## src/rtl/alu_share_arbiter.sv

```systemverilog
// alu_share_arbiter: shares one combinational ALU between two requesters (A, B).
// A winner is picked in IDLE, its opcode/operands are latched and driven to the
// ALU for one EXEC cycle, and the registered ALU result comes back on a shared
// result bus with a per-requester valid pulse. One operation every two cycles.
// Optional build macro: ALU_ARB_OPCHK_EN enables illegal-opcode detection
// (opcodes 110/111 execute as ADD, return 0 and pulse err_x with rvalid_x).
module alu_share_arbiter #(
    parameter int WIDTH      = 32,
    parameter bit FIXED_PRIO = 1'b0
) (
    input  logic             clk,
    input  logic             rst,
    input  logic             req_a,
    input  logic [2:0]       sel_a,
    input  logic [WIDTH-1:0] opa_a,
    input  logic [WIDTH-1:0] opb_a,
    input  logic             req_b,
    input  logic [2:0]       sel_b,
    input  logic [WIDTH-1:0] opa_b,
    input  logic [WIDTH-1:0] opb_b,
    output logic             gnt_a,
    output logic             gnt_b,
    output logic [2:0]       alusel,
    output logic [WIDTH-1:0] op1,
    output logic [WIDTH-1:0] op2,
    input  logic [WIDTH-1:0] aluout,
    output logic [WIDTH-1:0] result,
    output logic             rvalid_a,
    output logic             rvalid_b,
    output logic             busy,
    output logic             err_a,
    output logic             err_b
);

    localparam logic [0:0] ST_IDLE = 1'b0;
    localparam logic [0:0] ST_EXEC = 1'b1;
    localparam logic [0:0] SIDE_A  = 1'b0;
    localparam logic [0:0] SIDE_B  = 1'b1;

    logic [0:0]       state_r;
    logic [0:0]       last_gnt_r;
    logic             gnt_a_r;
    logic             gnt_b_r;
    logic             busy_r;
    logic [2:0]       alusel_r;
    logic [WIDTH-1:0] op1_r;
    logic [WIDTH-1:0] op2_r;
    logic [WIDTH-1:0] result_r;
    logic             rvalid_a_r;
    logic             rvalid_b_r;

    logic             grant_a_s;
    logic             grant_b_s;
    logic [2:0]       win_sel_s;
    logic [2:0]       win_alusel_s;
    logic [WIDTH-1:0] win_opa_s;
    logic [WIDTH-1:0] win_opb_s;

`ifdef ALU_ARB_OPCHK_EN
    localparam logic [2:0] OP_ADD = 3'b011;

    logic illegal_r;
    logic err_a_r;
    logic err_b_r;
    logic win_illegal_s;

    // Opcodes 110 and 111 have no functional unit behind the result mux.
    function automatic logic opcode_illegal(input logic [2:0] sel);
        return (sel == 3'b110) || (sel == 3'b111);
    endfunction

    assign win_illegal_s = opcode_illegal(win_sel_s);
    // An illegal opcode still occupies the ALU, but with a harmless ADD selection.
    assign win_alusel_s  = win_illegal_s ? OP_ADD : win_sel_s;
    assign err_a         = err_a_r;
    assign err_b         = err_b_r;
`else
    assign win_alusel_s  = win_sel_s;
    assign err_a         = 1'b0;
    assign err_b         = 1'b0;
`endif

    // Arbitration: sole requester wins; a tie goes to A (fixed) or away from the last winner.
    always_comb begin
        grant_a_s = 1'b0;
        grant_b_s = 1'b0;
        if (req_a && req_b) begin
            if (FIXED_PRIO || (last_gnt_r == SIDE_B)) begin
                grant_a_s = 1'b1;
            end else begin
                grant_b_s = 1'b1;
            end
        end else if (req_a) begin
            grant_a_s = 1'b1;
        end else if (req_b) begin
            grant_b_s = 1'b1;
        end else begin
            grant_a_s = 1'b0;
            grant_b_s = 1'b0;
        end
    end

    // Select the winning requester's opcode and operands for latching.
    always_comb begin
        if (grant_b_s) begin
            win_sel_s = sel_b;
            win_opa_s = opa_b;
            win_opb_s = opb_b;
        end else begin
            win_sel_s = sel_a;
            win_opa_s = opa_a;
            win_opb_s = opb_a;
        end
    end

    // Two-state sequencer: IDLE arbitrates and latches, EXEC captures the ALU result.
    always_ff @(posedge clk) begin
        if (rst) begin
            state_r    <= ST_IDLE;
            last_gnt_r <= SIDE_B;
            gnt_a_r    <= 1'b0;
            gnt_b_r    <= 1'b0;
            busy_r     <= 1'b0;
            alusel_r   <= 3'b000;
            op1_r      <= {WIDTH{1'b0}};
            op2_r      <= {WIDTH{1'b0}};
            result_r   <= {WIDTH{1'b0}};
            rvalid_a_r <= 1'b0;
            rvalid_b_r <= 1'b0;
`ifdef ALU_ARB_OPCHK_EN
            illegal_r  <= 1'b0;
            err_a_r    <= 1'b0;
            err_b_r    <= 1'b0;
`endif
        end else begin
            case (state_r)
                ST_IDLE: begin
                    rvalid_a_r <= 1'b0;
                    rvalid_b_r <= 1'b0;
`ifdef ALU_ARB_OPCHK_EN
                    err_a_r    <= 1'b0;
                    err_b_r    <= 1'b0;
`endif
                    if (grant_a_s || grant_b_s) begin
                        alusel_r   <= win_alusel_s;
                        op1_r      <= win_opa_s;
                        op2_r      <= win_opb_s;
`ifdef ALU_ARB_OPCHK_EN
                        illegal_r  <= win_illegal_s;
`endif
                        gnt_a_r    <= grant_a_s;
                        gnt_b_r    <= grant_b_s;
                        busy_r     <= 1'b1;
                        last_gnt_r <= grant_b_s ? SIDE_B : SIDE_A;
                        state_r    <= ST_EXEC;
                    end else begin
                        state_r    <= ST_IDLE;
                    end
                end
                ST_EXEC: begin
`ifdef ALU_ARB_OPCHK_EN
                    result_r   <= illegal_r ? {WIDTH{1'b0}} : aluout;
                    err_a_r    <= gnt_a_r & illegal_r;
                    err_b_r    <= gnt_b_r & illegal_r;
`else
                    result_r   <= aluout;
`endif
                    rvalid_a_r <= gnt_a_r;
                    rvalid_b_r <= gnt_b_r;
                    gnt_a_r    <= 1'b0;
                    gnt_b_r    <= 1'b0;
                    busy_r     <= 1'b0;
                    state_r    <= ST_IDLE;
                end
                default: begin
                    gnt_a_r    <= 1'b0;
                    gnt_b_r    <= 1'b0;
                    busy_r     <= 1'b0;
                    rvalid_a_r <= 1'b0;
                    rvalid_b_r <= 1'b0;
                    state_r    <= ST_IDLE;
                end
            endcase
        end
    end

    assign gnt_a    = gnt_a_r;
    assign gnt_b    = gnt_b_r;
    assign busy     = busy_r;
    assign alusel   = alusel_r;
    assign op1      = op1_r;
    assign op2      = op2_r;
    assign result   = result_r;
    assign rvalid_a = rvalid_a_r;
    assign rvalid_b = rvalid_b_r;

endmodule

```

## config.mk

```make
export PLATFORM = ihp-sg13g2
export DESIGN_NAME = alu_share_arbiter
export DESIGN_NICKNAME = d
export VERILOG_FILES = /design/src/rtl/alu_share_arbiter.sv
export SDC_FILE = /design/constraint.sdc
export NUM_CORES = 1
export LEC_CHECK = 0
export BUFFER_PORTS_ARGS = -buffer_cell sg13g2_buf_4
export CORE_ASPECT_RATIO = 0.6
export CORE_UTILIZATION = 30
export DETAILED_ROUTE_END_ITERATION = 8
export SLEW_MARGIN = 15
export SYNTH_ARGS = -nofsm -noshare
export SYNTH_HDL_FRONTEND = slang
export SYNTH_SLANG_ARGS = --single-unit
```

## constraint.sdc

```tcl
create_clock -name clk -period 0.8 [get_ports clk]
set_clock_uncertainty 0.05 [all_clocks]
set_input_delay 0.04 -clock clk [delete_from_list [all_inputs] [get_ports clk]]
set_output_delay 0.04 -clock clk [all_outputs]
set_load 0.02 [all_outputs]
```

==> results of run 1 <==
[worst max path at each step]
stage | slack, ps | cells after the start | from | end
6_report | -170 | 5 | last_gnt_r | op2[0]
5_1_grt | -240 | 5 | state_r | op1[8]
4_1_cts | -170 | 5 | last_gnt_r | op1[24]
3_5_place_dp | -290 | 7 | req_b | op2[29]
3_3_place_gp | -200 | 6 | state_r | result[22]
2_1_floorplan | -60 | 7 | state_r | op1[10]
[cell type report]
cell class,instances,share of cell area (%)
repair buffers,537,42.9
tie cells,108,3.86
multi-input cells,382,21.5
flip-flops and latches,106,25.6
inverters,70,1.97
clock buffers,26,4.01
clock inverters,6,0.161
[repair_timing]
item / 4_1_cts / 5_1_grt
hold buffers: 107 / 1
endpoints found under the setup margin: 103 / 107
endpoints found under the hold margin: 102 / 1
pin swaps: 73 / 28
setup buffers: 5 / 7
resized for setup: 118 / 38
[placed cells by master (no fill, tap or decap)]
| master | n |
|---|---|
| sg13g2_buf_4 | 285 |
| sg13g2_a221oi_1 | 134 |
| sg13g2_dlygate4sd3_1 | 107 |
| sg13g2_tiehi | 106 |
| sg13g2_dfrbpq_1 | 103 |
| sg13g2_inv_1 | 73 |
| sg13g2_o21ai_1 | 69 |
| sg13g2_and2_1 | 69 |
| sg13g2_buf_1 | 57 |
| sg13g2_buf_8 | 51 |
| sg13g2_nand2_2 | 40 |
| sg13g2_buf_16 | 40 |
| sg13g2_nand2_1 | 26 |
| sg13g2_a21oi_2 | 25 |
| sg13g2_buf_2 | 22 |
| sg13g2_a21oi_1 | 9 |
| sg13g2_dfrbpq_2 | 3 |
| sg13g2_nor2_2 | 2 |
| sg13g2_nand2b_1 | 2 |
| sg13g2_nor2_1 | 2 |
| sg13g2_a22oi_1 | 2 |
| sg13g2_tielo | 2 |
| sg13g2_inv_8 | 1 |
| sg13g2_inv_4 | 1 |
| sg13g2_inv_2 | 1 |
| sg13g2_and2_2 | 1 |
| sg13g2_or2_1 | 1 |
| sg13g2_dlygate4sd2_1 | 1 |
[registers in the layout (all words and copies together), names as in the netlist]
name	count
last_gnt_r	1
gnt_a	1
result	32
busy	1
op2	32
gnt_b	1
state_r	1
alusel	3
rvalid_b	1
op1	32
rvalid_a	1
[cell families (layout without fill, tap and decap cells)]
family	after synthesis	in the layout	synth area share, %
and+or+nand+nor	143	143	10.7
buffers and inverters	154	639	15.3
AOI/OAI and AO/OA	239	239	26.5
other	2	108	0.132
DFF	106	106	47.4
[metrics by stage]
| step | TNS [ps] | cells | cell area, um^2 |
|---|---|---|---|
| floorplan | -2700 | 750 | 11800 |
| global placement | -14470 | 1083 | 16400 |
| detailed placement | -16430 | 1085 | 16400 |
| CTS | -10070 | 1229 | 20000 |
| global route | -16570 | 1235 | 20300 |
| finish | -11100 | 1235 | 20300 |
[power breakdown]
group          internal [mW]  switching [mW]
Clock                   3.14            1.67
Sequential              7.69           0.178
Combinational           2.15            1.53
Total                   13.0            3.37
[critical path, delay by kind of cell, from the launching register on]
kind	cells	cell delay, ps
compound gates	2	290
simple gates	1	90
flops	1	190
buf+inv	2	220
[layer usage]
layer   vias to the layer above  routed length [um]  part of all wire (%)
Metal5                        -                   0                     0
Metal4                        0                 398                   1.1
Metal3                       94               17100                    47
Metal2                     3099               19100                    52
Metal1                     3473                   -                     -
==> results.yml, run 1 <==
timing:
  worstMarginPinSlew_ps: 261
  min_period_over_period_pct: 122
  achievable-frequency_ghz: 1.03
  unrepaired_setup_endpoints_after_global_routing: "true"
  setup_viol_count_final: 104
  pins_over_their_fanout_limit: 1
  final_hold_viol_count: 0
  hold_slack_ps: 26.2
  setup_ws_ps: -173
  worst_slew_margin_rel_pct: 89.6
  fin_crit_ps: 973
  final_max_slew_viol_count: 0
global_route:
  vias_in_the_first_global_route: 7361
  grt_max_degree: 17
  globalRoute.totalOverflow: 0
  grt.metal3_usage_pct: 15.7
  global_route.usage.metal2_pct: 21.3
  tot_gr_track_use_pct: 9.12
  global_route.peak_usage_layer: "Metal2"
  grt.metal4_usage_pct: 0
  grt_antenna_before_repair: 0
  grt_first_pass_wirelength_um: 53700
cells_and_area:
  nets: 1392
  layout-area-overhead-vs-synth_pct: 85.3
  utilization_pct: 57.4
  drive_gt1_share_pct: 38.2
  multiInputGateArea_um2: 4360
  num-fill-cells: 1831
  seqCellArea_um2: 5200
  antennaDiodeCount: 0
cts:
  root_buffer: "sg13g2_buf_8"
  cts.reportedPaths.clkPinSlew_ps: 30
  cts-root-to-sink-buffers: 2
  cts_tree: "built"
  htree_levels: 4
  tritoncts_num_sinks: 106
  clkLatencyLatePin_ps: 300
  cts_made_buffers: 17
worst_setup_path:
  cp_slowest_cell: "sg13g2_dfrbpq_2"
  timing.reg2reg.setup_slack_ps: -170
  cp_data_arrival_time_ps: 1090
  crit_path_cell_trace: "nand2_2 > buf_8 > buf_1 > a221oi_1 > a221oi_1"
  worst-r2r-cell-count: 5
  rr_endpoint: "op2[0]"
  timing.critical_path.to_type: "register"
  timing.setup.critical_path_class: "register to register"
  cp_data_required_time_ps: 920
  critPathMostFrequentCell: "sg13g2_a221oi_1"
  largest_incremental_delay_on_the_critical_path_ps: 190
  path_max_fanout: 8
  regToRegStartpoint: "last_gnt_r"
  setup.worst_path.start_class: "register"
yosys:
  yosys.area.top_type: "sg13g2_dfrbpq_1"
  yosys_register_bits: 106
  synth_cell_type_count: 23
  synthTopCellsByArea: "sg13g2_dfrbpq_1 47%, sg13g2_a221oi_1 18%, sg13g2_and2_1 5.7%, sg13g2_o21ai_1 5.7%, sg13g2_nand2_1 4.3%"
  synthMostInstantiatedCell: "sg13g2_a221oi_1"
  post_synth_most_frequent_cells: "134 x sg13g2_a221oi_1, 106 x sg13g2_dfrbpq_1, 69 x sg13g2_and2_1, 69 x sg13g2_o21ai_1, 67 x sg13g2_inv_1"
  yosys_warnings: 1
  synthFlopType: "sg13g2_dfrbpq_1"
  syn-cell-area_um2: 11000
  synth.avg_cell_area_um2: 17.0
  syn-instance-count: 644
  yosysSeqAreaShare_pct: 47.4
  synth_top_cell_area_share_pct: 47.4
floorplanning:
  starting_utilization_of_the_core_area_pct: 31.0
  fp.dieW_um: 282
  dieHeight_um: 183
  floorplan.tapcells: 0
  fp.dieArea_um2: 51600
  std_cell_rows: 38
  io-pin-count: 276
  floorplan.core_area_um2: 35400
placed_design:
  hpwl_um: 28200
  finalWeightedCongestion: 0.597
  dp_worst_setup_slack_ps: -292
  placement.io_buffers: 273
power:
  power_density_nw_per_um2: 805
  finalPower_mw: 16.4
  static-leakage-power_nw: 1170
  ir_worst_vdd_v: 0.0172
worst_hold_path:
  hold-path-cell-count: 4
  hold_class: "input port to register"
  hold_end: "op2[23]"
  hold_start: "opb_b[23]"
detailed_routing:
  drc: 0
  avgViaCountPerCell: 5.40
  wire_per_inst_um: 29.6
  num_vias: 6666
  final_antenna_violating_net_count: 0
  dr.pass1.iters: 4
  post_detailed_routing_wire_length_um: 36600
  drt_iter0_markers: 310
run_status:
  violations_in_the_final_reports: "max-fanout violations, negative setup slack"
  status: "complete, but fails checks"
flow_run:
  max-cap-violations: 0
(Power assumes the default switching activity.)
==> run 2: changes to the inputs <==
==> constraint.sdc (replaced) <==
create_clock -name clk -period 0.95 [get_ports clk]
set_clock_uncertainty 0.05 [all_clocks]
set_input_delay 0.0475 -clock clk [delete_from_list [all_inputs] [get_ports clk]]
set_output_delay 0.0475 -clock clk [all_outputs]
set_load 0.02 [all_outputs]
==> results.yml, run 2 (same netlist as run 1, synthesis figures left out) <==
run_status:
  status: "complete, but fails checks"
  violations_in_the_final_reports: "max-fanout violations, negative setup slack"
worst_setup_path:
  path_max_fanout: 5
  timing.setup.critical_path_class: "register to register"
  cp_data_arrival_time_ps: 1100
  setup.worst_path.start_class: "register"
  rr_endpoint: "op2[29]"
  regToRegStartpoint: "last_gnt_r"
  timing.reg2reg.setup_slack_ps: -60
  cp_data_required_time_ps: 1040
  timing.critical_path.to_type: "register"
  crit_start: "last_gnt_r"
  worst-r2r-cell-count: 5
detailed_routing:
  final_antenna_violating_net_count: 0
  avgViaCountPerCell: 5.40
  post_detailed_routing_wire_length_um: 34800
  metal4_wire_length_um: 450
  drc: 0
  detailroute.wirelength.metal3_um: 16800
  dr.pass1.iters: 4
  dr.max_layer_used: "Metal4"
  num_vias: 6626
  wire_per_inst_um: 28.4
  drt_iter0_markers: 367
  routedLengthmetal2_um: 17500
timing:
  setup_viol_count_final: 12
  setup_total_negative_slack_ps: -271
  worstMarginPinSlew_ps: 176
  unrepaired_setup_endpoints_after_global_routing: "true"
  setup_ws_ps: -56.1
  fin_crit_ps: 1010
  worst_slew_margin_rel_pct: 93.0
  final_hold_viol_count: 0
  min_period_over_period_pct: 106
  pins_over_their_fanout_limit: 1
  achievable-frequency_ghz: 0.994
  final_max_slew_viol_count: 0
floorplanning:
  floorplan.core_area_um2: 35400
  dieHeight_um: 183
  starting_utilization_of_the_core_area_pct: 31.0
  std_cell_rows: 38
  floorplan.tapcells: 0
  fp.dieArea_um2: 51600
  fp.dieW_um: 282
  io-pin-count: 276
cells_and_area:
  multiInputGateArea_um2: 4080
  mostFrequentLayoutCells: "288 x sg13g2_buf_4, 134 x sg13g2_a221oi_1, 106 x sg13g2_tiehi, 104 x sg13g2_dfrbpq_1, 101 x sg13g2_dlygate4sd3_1"
  drive_gt1_share_pct: 31.4
  layout-area-overhead-vs-synth_pct: 74.4
  utilization_pct: 54.0
  antennaDiodeCount: 0
  seqCellArea_um2: 5200
  final_common_cell: "sg13g2_buf_4"
  num-fill-cells: 1926
  nets: 1393
cts:
  root_buffer: "sg13g2_buf_8"
  cts.reportedPaths.clkPinSlew_ps: 30
  cts-root-to-sink-buffers: 2
  htree_levels: 4
  clkLatencyLatePin_ps: 300
  tritoncts_num_sinks: 106
  cts_made_buffers: 17
  cts_tree: "built"
worst_hold_path:
  hold_class: "input port to register"
  hold_start: "req_a"
  hold_end: "gnt_a"
  hold-path-cell-count: 4
global_route:
  vias_in_the_first_global_route: 7250
  globalRoute.totalOverflow: 0
  grt_max_degree: 17
  grt_antenna_before_repair: 0
  grt_first_pass_wirelength_um: 52200
  tot_gr_track_use_pct: 8.84
power:
  ir_worst_vdd_v: 0.0175
  static-leakage-power_nw: 1210
  power_density_nw_per_um2: 693
placed_design:
  hpwl_um: 28000
  placement.io_buffers: 273
  finalWeightedCongestion: 0.594
flow_run:
  max-cap-violations: 0
run 2: changes by cell type in the layout (fill, tap and decap cells not counted), sizes merged:
cell,delta
dlygate4sd2,-1
dlygate4sd3,-6
buf,-1
run 2: layer usage:
metal / vias up / track usage, %
Metal1: 3475 / -
Metal3: 124 / 15.8
Metal5: - / 0
Metal2: 3027 / 20.0
Metal4: 0 / 0.0170
run 2: worst max-delay path, cell delays in order (launching register included):
cell and delay [ps]:
sg13g2_dfrbpq_2 190, sg13g2_and2_2 160, sg13g2_buf_8 120, sg13g2_buf_1 90, sg13g2_o21ai_1 80, sg13g2_a221oi_1 160
run 2: how the worst max path moves through the flow:
stage / depth (start not counted) / to / slack, ps
final: 5 / op2[29] / -60
after global routing: 5 / op1[11] / -110
after CTS: 5 / op2[24] / -40
after detailed placement: 4 / op1[15] / -60
after global placement: 4 / op1[6] / -20
after floorplan: 7 / op1[10] / 80
run 2: where the power goes:
| part | switching (mW) | internal [mW] |
|---|---|---|
| combinational | 1.19 | 1.55 |
| clock | 1.34 | 2.54 |
| sequential | 0.145 | 6.48 |
| total | 2.67 | 10.6 |
run 2: layout make-up:
type                       count  share of cell area (%)
clock inverter                 6                   0.171
inverter                      70                    2.10
multi-input combinational    382                    21.3
clock buffer                  17                    3.92
sequential                   106                    27.2
tie                          108                    4.10
timing repair buffer         538                    41.2
run 2: timing repair:
action | 4_1_cts | 5_1_grt
setup buffers | 4 | 6
pin swaps | 7 | 23
setup endpoints to repair | 66 | 69
resized for setup | 10 | 21
hold endpoints to repair | 100 | 0
hold buffers | 101 | 0
run 2: per-stage QoR:
stage | setup slack [ps] | power [mW] | instances | hold WS, ps | area, um^2
2_1_floorplan | 75.8 | 7.77 | 750 | 103 | 11700
3_3_place_gp | -24.6 | 8.99 | 1093 | 173 | 16400
3_5_place_dp | -64.8 | 9.02 | 1093 | 176 | 16400
4_1_cts | -38.6 | 13.3 | 1221 | 5.68 | 18900
5_1_grt | -114 | 13.7 | 1227 | 5.18 | 19100
6_report | -56.1 | 13.2 | 1227 | 30.7 | 19100
==> run 3: changes to the inputs <==
--- a/config.mk
+++ b/config.mk
@@ -8,7 +8,9 @@
 export BUFFER_PORTS_ARGS = -buffer_cell sg13g2_buf_4
 export CORE_ASPECT_RATIO = 0.6
 export CORE_UTILIZATION = 30
+export CTS_BUF_LIST = sg13g2_buf_4 sg13g2_buf_8
 export DETAILED_ROUTE_END_ITERATION = 8
+export SKIP_CTS_REPAIR_TIMING = 1
 export SLEW_MARGIN = 15
 export SYNTH_ARGS = -nofsm -noshare
 export SYNTH_HDL_FRONTEND = slang
==> results.yml, run 3 (same netlist as run 1, synthesis figures left out) <==
run_status:
  status: "complete, but fails checks"
  violations_in_the_final_reports: "max-fanout violations, negative setup slack"
global_route:
  grt_first_pass_wirelength_um: 49300
  globalRoute.totalOverflow: 0
  tot_gr_track_use_pct: 8.42
  grt_max_degree: 17
  grt_antenna_before_repair: 0
  vias_in_the_first_global_route: 6780
cts:
  cts_made_buffers: 17
  cts_tree: "built"
  cts.reportedPaths.clkPinSlew_ps: 30
  htree_levels: 4
  clkLatencyLatePin_ps: 230
  cts-root-to-sink-buffers: 2
  root_buffer: "sg13g2_buf_8"
  tritoncts_num_sinks: 106
power:
  share_comb_of_total_power_pct: 23.2
  ir_worst_vdd_v: 0.0197
  static-leakage-power_nw: 1220
  netSwitchingPower_mw: 2.49
  clkPwrFrac_pct: 20.9
  internal_pwr_total_mw: 9.35
  finalPower_mw: 11.8
  netSwitchingFraction_pct: 21.0
  power_density_nw_per_um2: 630
  pwr-share-seq_pct: 55.8
worst_setup_path:
  cp_data_required_time_ps: 990
  cp_slowest_cell: "sg13g2_dfrbpq_2"
  regToRegStartpoint: "last_gnt_r"
  crit_path_cell_trace: "and2_2 > buf_8 > buf_8 > o21ai_1 > a221oi_1"
  cp_data_arrival_time_ps: 1010
  critPathMostFrequentCell: "sg13g2_buf_8"
  setup.worst_path.start_class: "register"
  timing.reg2reg.setup_slack_ps: -30
  rr_endpoint: "op2[29]"
  path_max_fanout: 6
  timing.critical_path.to_type: "register"
  timing.setup.critical_path_class: "register to register"
  largest_incremental_delay_on_the_critical_path_ps: 190
  worst-r2r-cell-count: 5
floorplanning:
  starting_utilization_of_the_core_area_pct: 31.0
  floorplan.core_area_um2: 35400
  fp.dieArea_um2: 51600
  floorplan.tapcells: 0
  dieHeight_um: 183
  fp.dieW_um: 282
  io-pin-count: 276
  std_cell_rows: 38
timing:
  setup_viol_count_final: 9
  setup_total_negative_slack_ps: -120
  worst_slew_margin_rel_pct: 92.6
  unrepaired_setup_endpoints_after_global_routing: "true"
  final_max_slew_viol_count: 0
  achievable-frequency_ghz: 1.02
  min_period_over_period_pct: 103
  pins_over_their_fanout_limit: 1
  final_hold_viol_count: 0
  fin_crit_ps: 979
  worstMarginPinSlew_ps: 187
  setup_ws_ps: -28.9
placed_design:
  finalWeightedCongestion: 0.594
  postPlaceCellArea_um2: 16400
  placement.io_buffers: 273
  hpwl_um: 28000
  post-place-cells: 1093
cells_and_area:
  mostFrequentLayoutCells: "287 x sg13g2_buf_4, 134 x sg13g2_a221oi_1, 106 x sg13g2_tiehi, 104 x sg13g2_dfrbpq_1, 99 x sg13g2_dlygate4sd3_1"
  antennaDiodeCount: 0
  stdcell_area_um2: 18800
  nets: 1393
  final-instance-count-excl-fill: 1227
  drive_gt1_share_pct: 32.0
  final_common_cell: "sg13g2_buf_4"
  layout-area-overhead-vs-synth_pct: 71.5
flow_run:
  max-cap-violations: 0
worst_hold_path:
  hold-path-cell-count: 3
  hold_end: "result[7]"
  hold_class: "input port to register"
  hold_start: "rst"
detailed_routing:
  drt_iter0_markers: 392
  dr.pass1.iters: 4
  post_detailed_routing_wire_length_um: 35000
  routedLengthmetal2_um: 17500
  num_vias: 6629
  avgViaCountPerCell: 5.40
  final_antenna_violating_net_count: 0
  drc: 0
  detailroute.wirelength.metal3_um: 16900
  wire_per_inst_um: 28.5
  metal4_wire_length_um: 565
[run 3: area by class of cell]
type / count / area [um^2]
clock buffers: 17 / 401
multi-input cells: 382 / 4090
flip-flops and latches: 106 / 5200
fillers: 1965 / 16600
repair buffers: 538 / 7890
tie cells: 108 / 784
inverters: 70 / 401
clock inverters: 6 / 32.7
[run 3: per-layer routing]
metal	global-route usage [%]	part of all wire, %	vias to the layer above
Metal1	-	-	3472
Metal2	18.1	50	3015
Metal3	15.7	48	138
Metal4	0.0170	1.6	4
Metal5	0	0.029	-
[run 3: stage by stage]
| step | hold slack, ps | worst slack (ps) | utilization (%) |
|---|---|---|---|
| 3_5_place_dp | 176 | -64.8 | 46.3 |
| 2_1_floorplan | 103 | 75.8 | - |
| 6_report | 43.6 | -28.9 | 53.1 |
| 4_1_cts | -89.1 | -79.4 | 47.5 |
| 3_3_place_gp | 173 | -24.6 | 46.3 |
| 5_1_grt | 36.2 | -116 | 53.1 |
[run 3: worst max-delay path by stage]
stage / slack (ps) / end / startpoint / cells past startpoint
after CTS: -80 / op1[15] / last_gnt_r / 4
after global placement: -20 / op1[6] / state_r / 4
after global routing: -120 / op1[11] / last_gnt_r / 5
final: -30 / op2[29] / last_gnt_r / 5
after floorplan: 80 / op1[10] / state_r / 7
after detailed placement: -60 / op1[15] / last_gnt_r / 4
[run 3: worst max-delay path, delay by kind of cell, from the launching register on]
family	cells	cell delay, ps
buffers and inverters	2	180
AND/OR/NAND/NOR	1	160
AO/OA/AOI/OAI	2	240
flip-flops	1	190
[run 3: power by group through the flow]
stage                     logic (mW)  registers (mW)  clock network, mW
after floorplan                0.950            6.82                  0
after global placement          2.33            6.66                  0
after detailed placement        2.35            6.67                  0
after CTS                       2.36            6.61               2.57
after global routing            2.95            6.64               2.72
final                           2.75            6.61               2.48
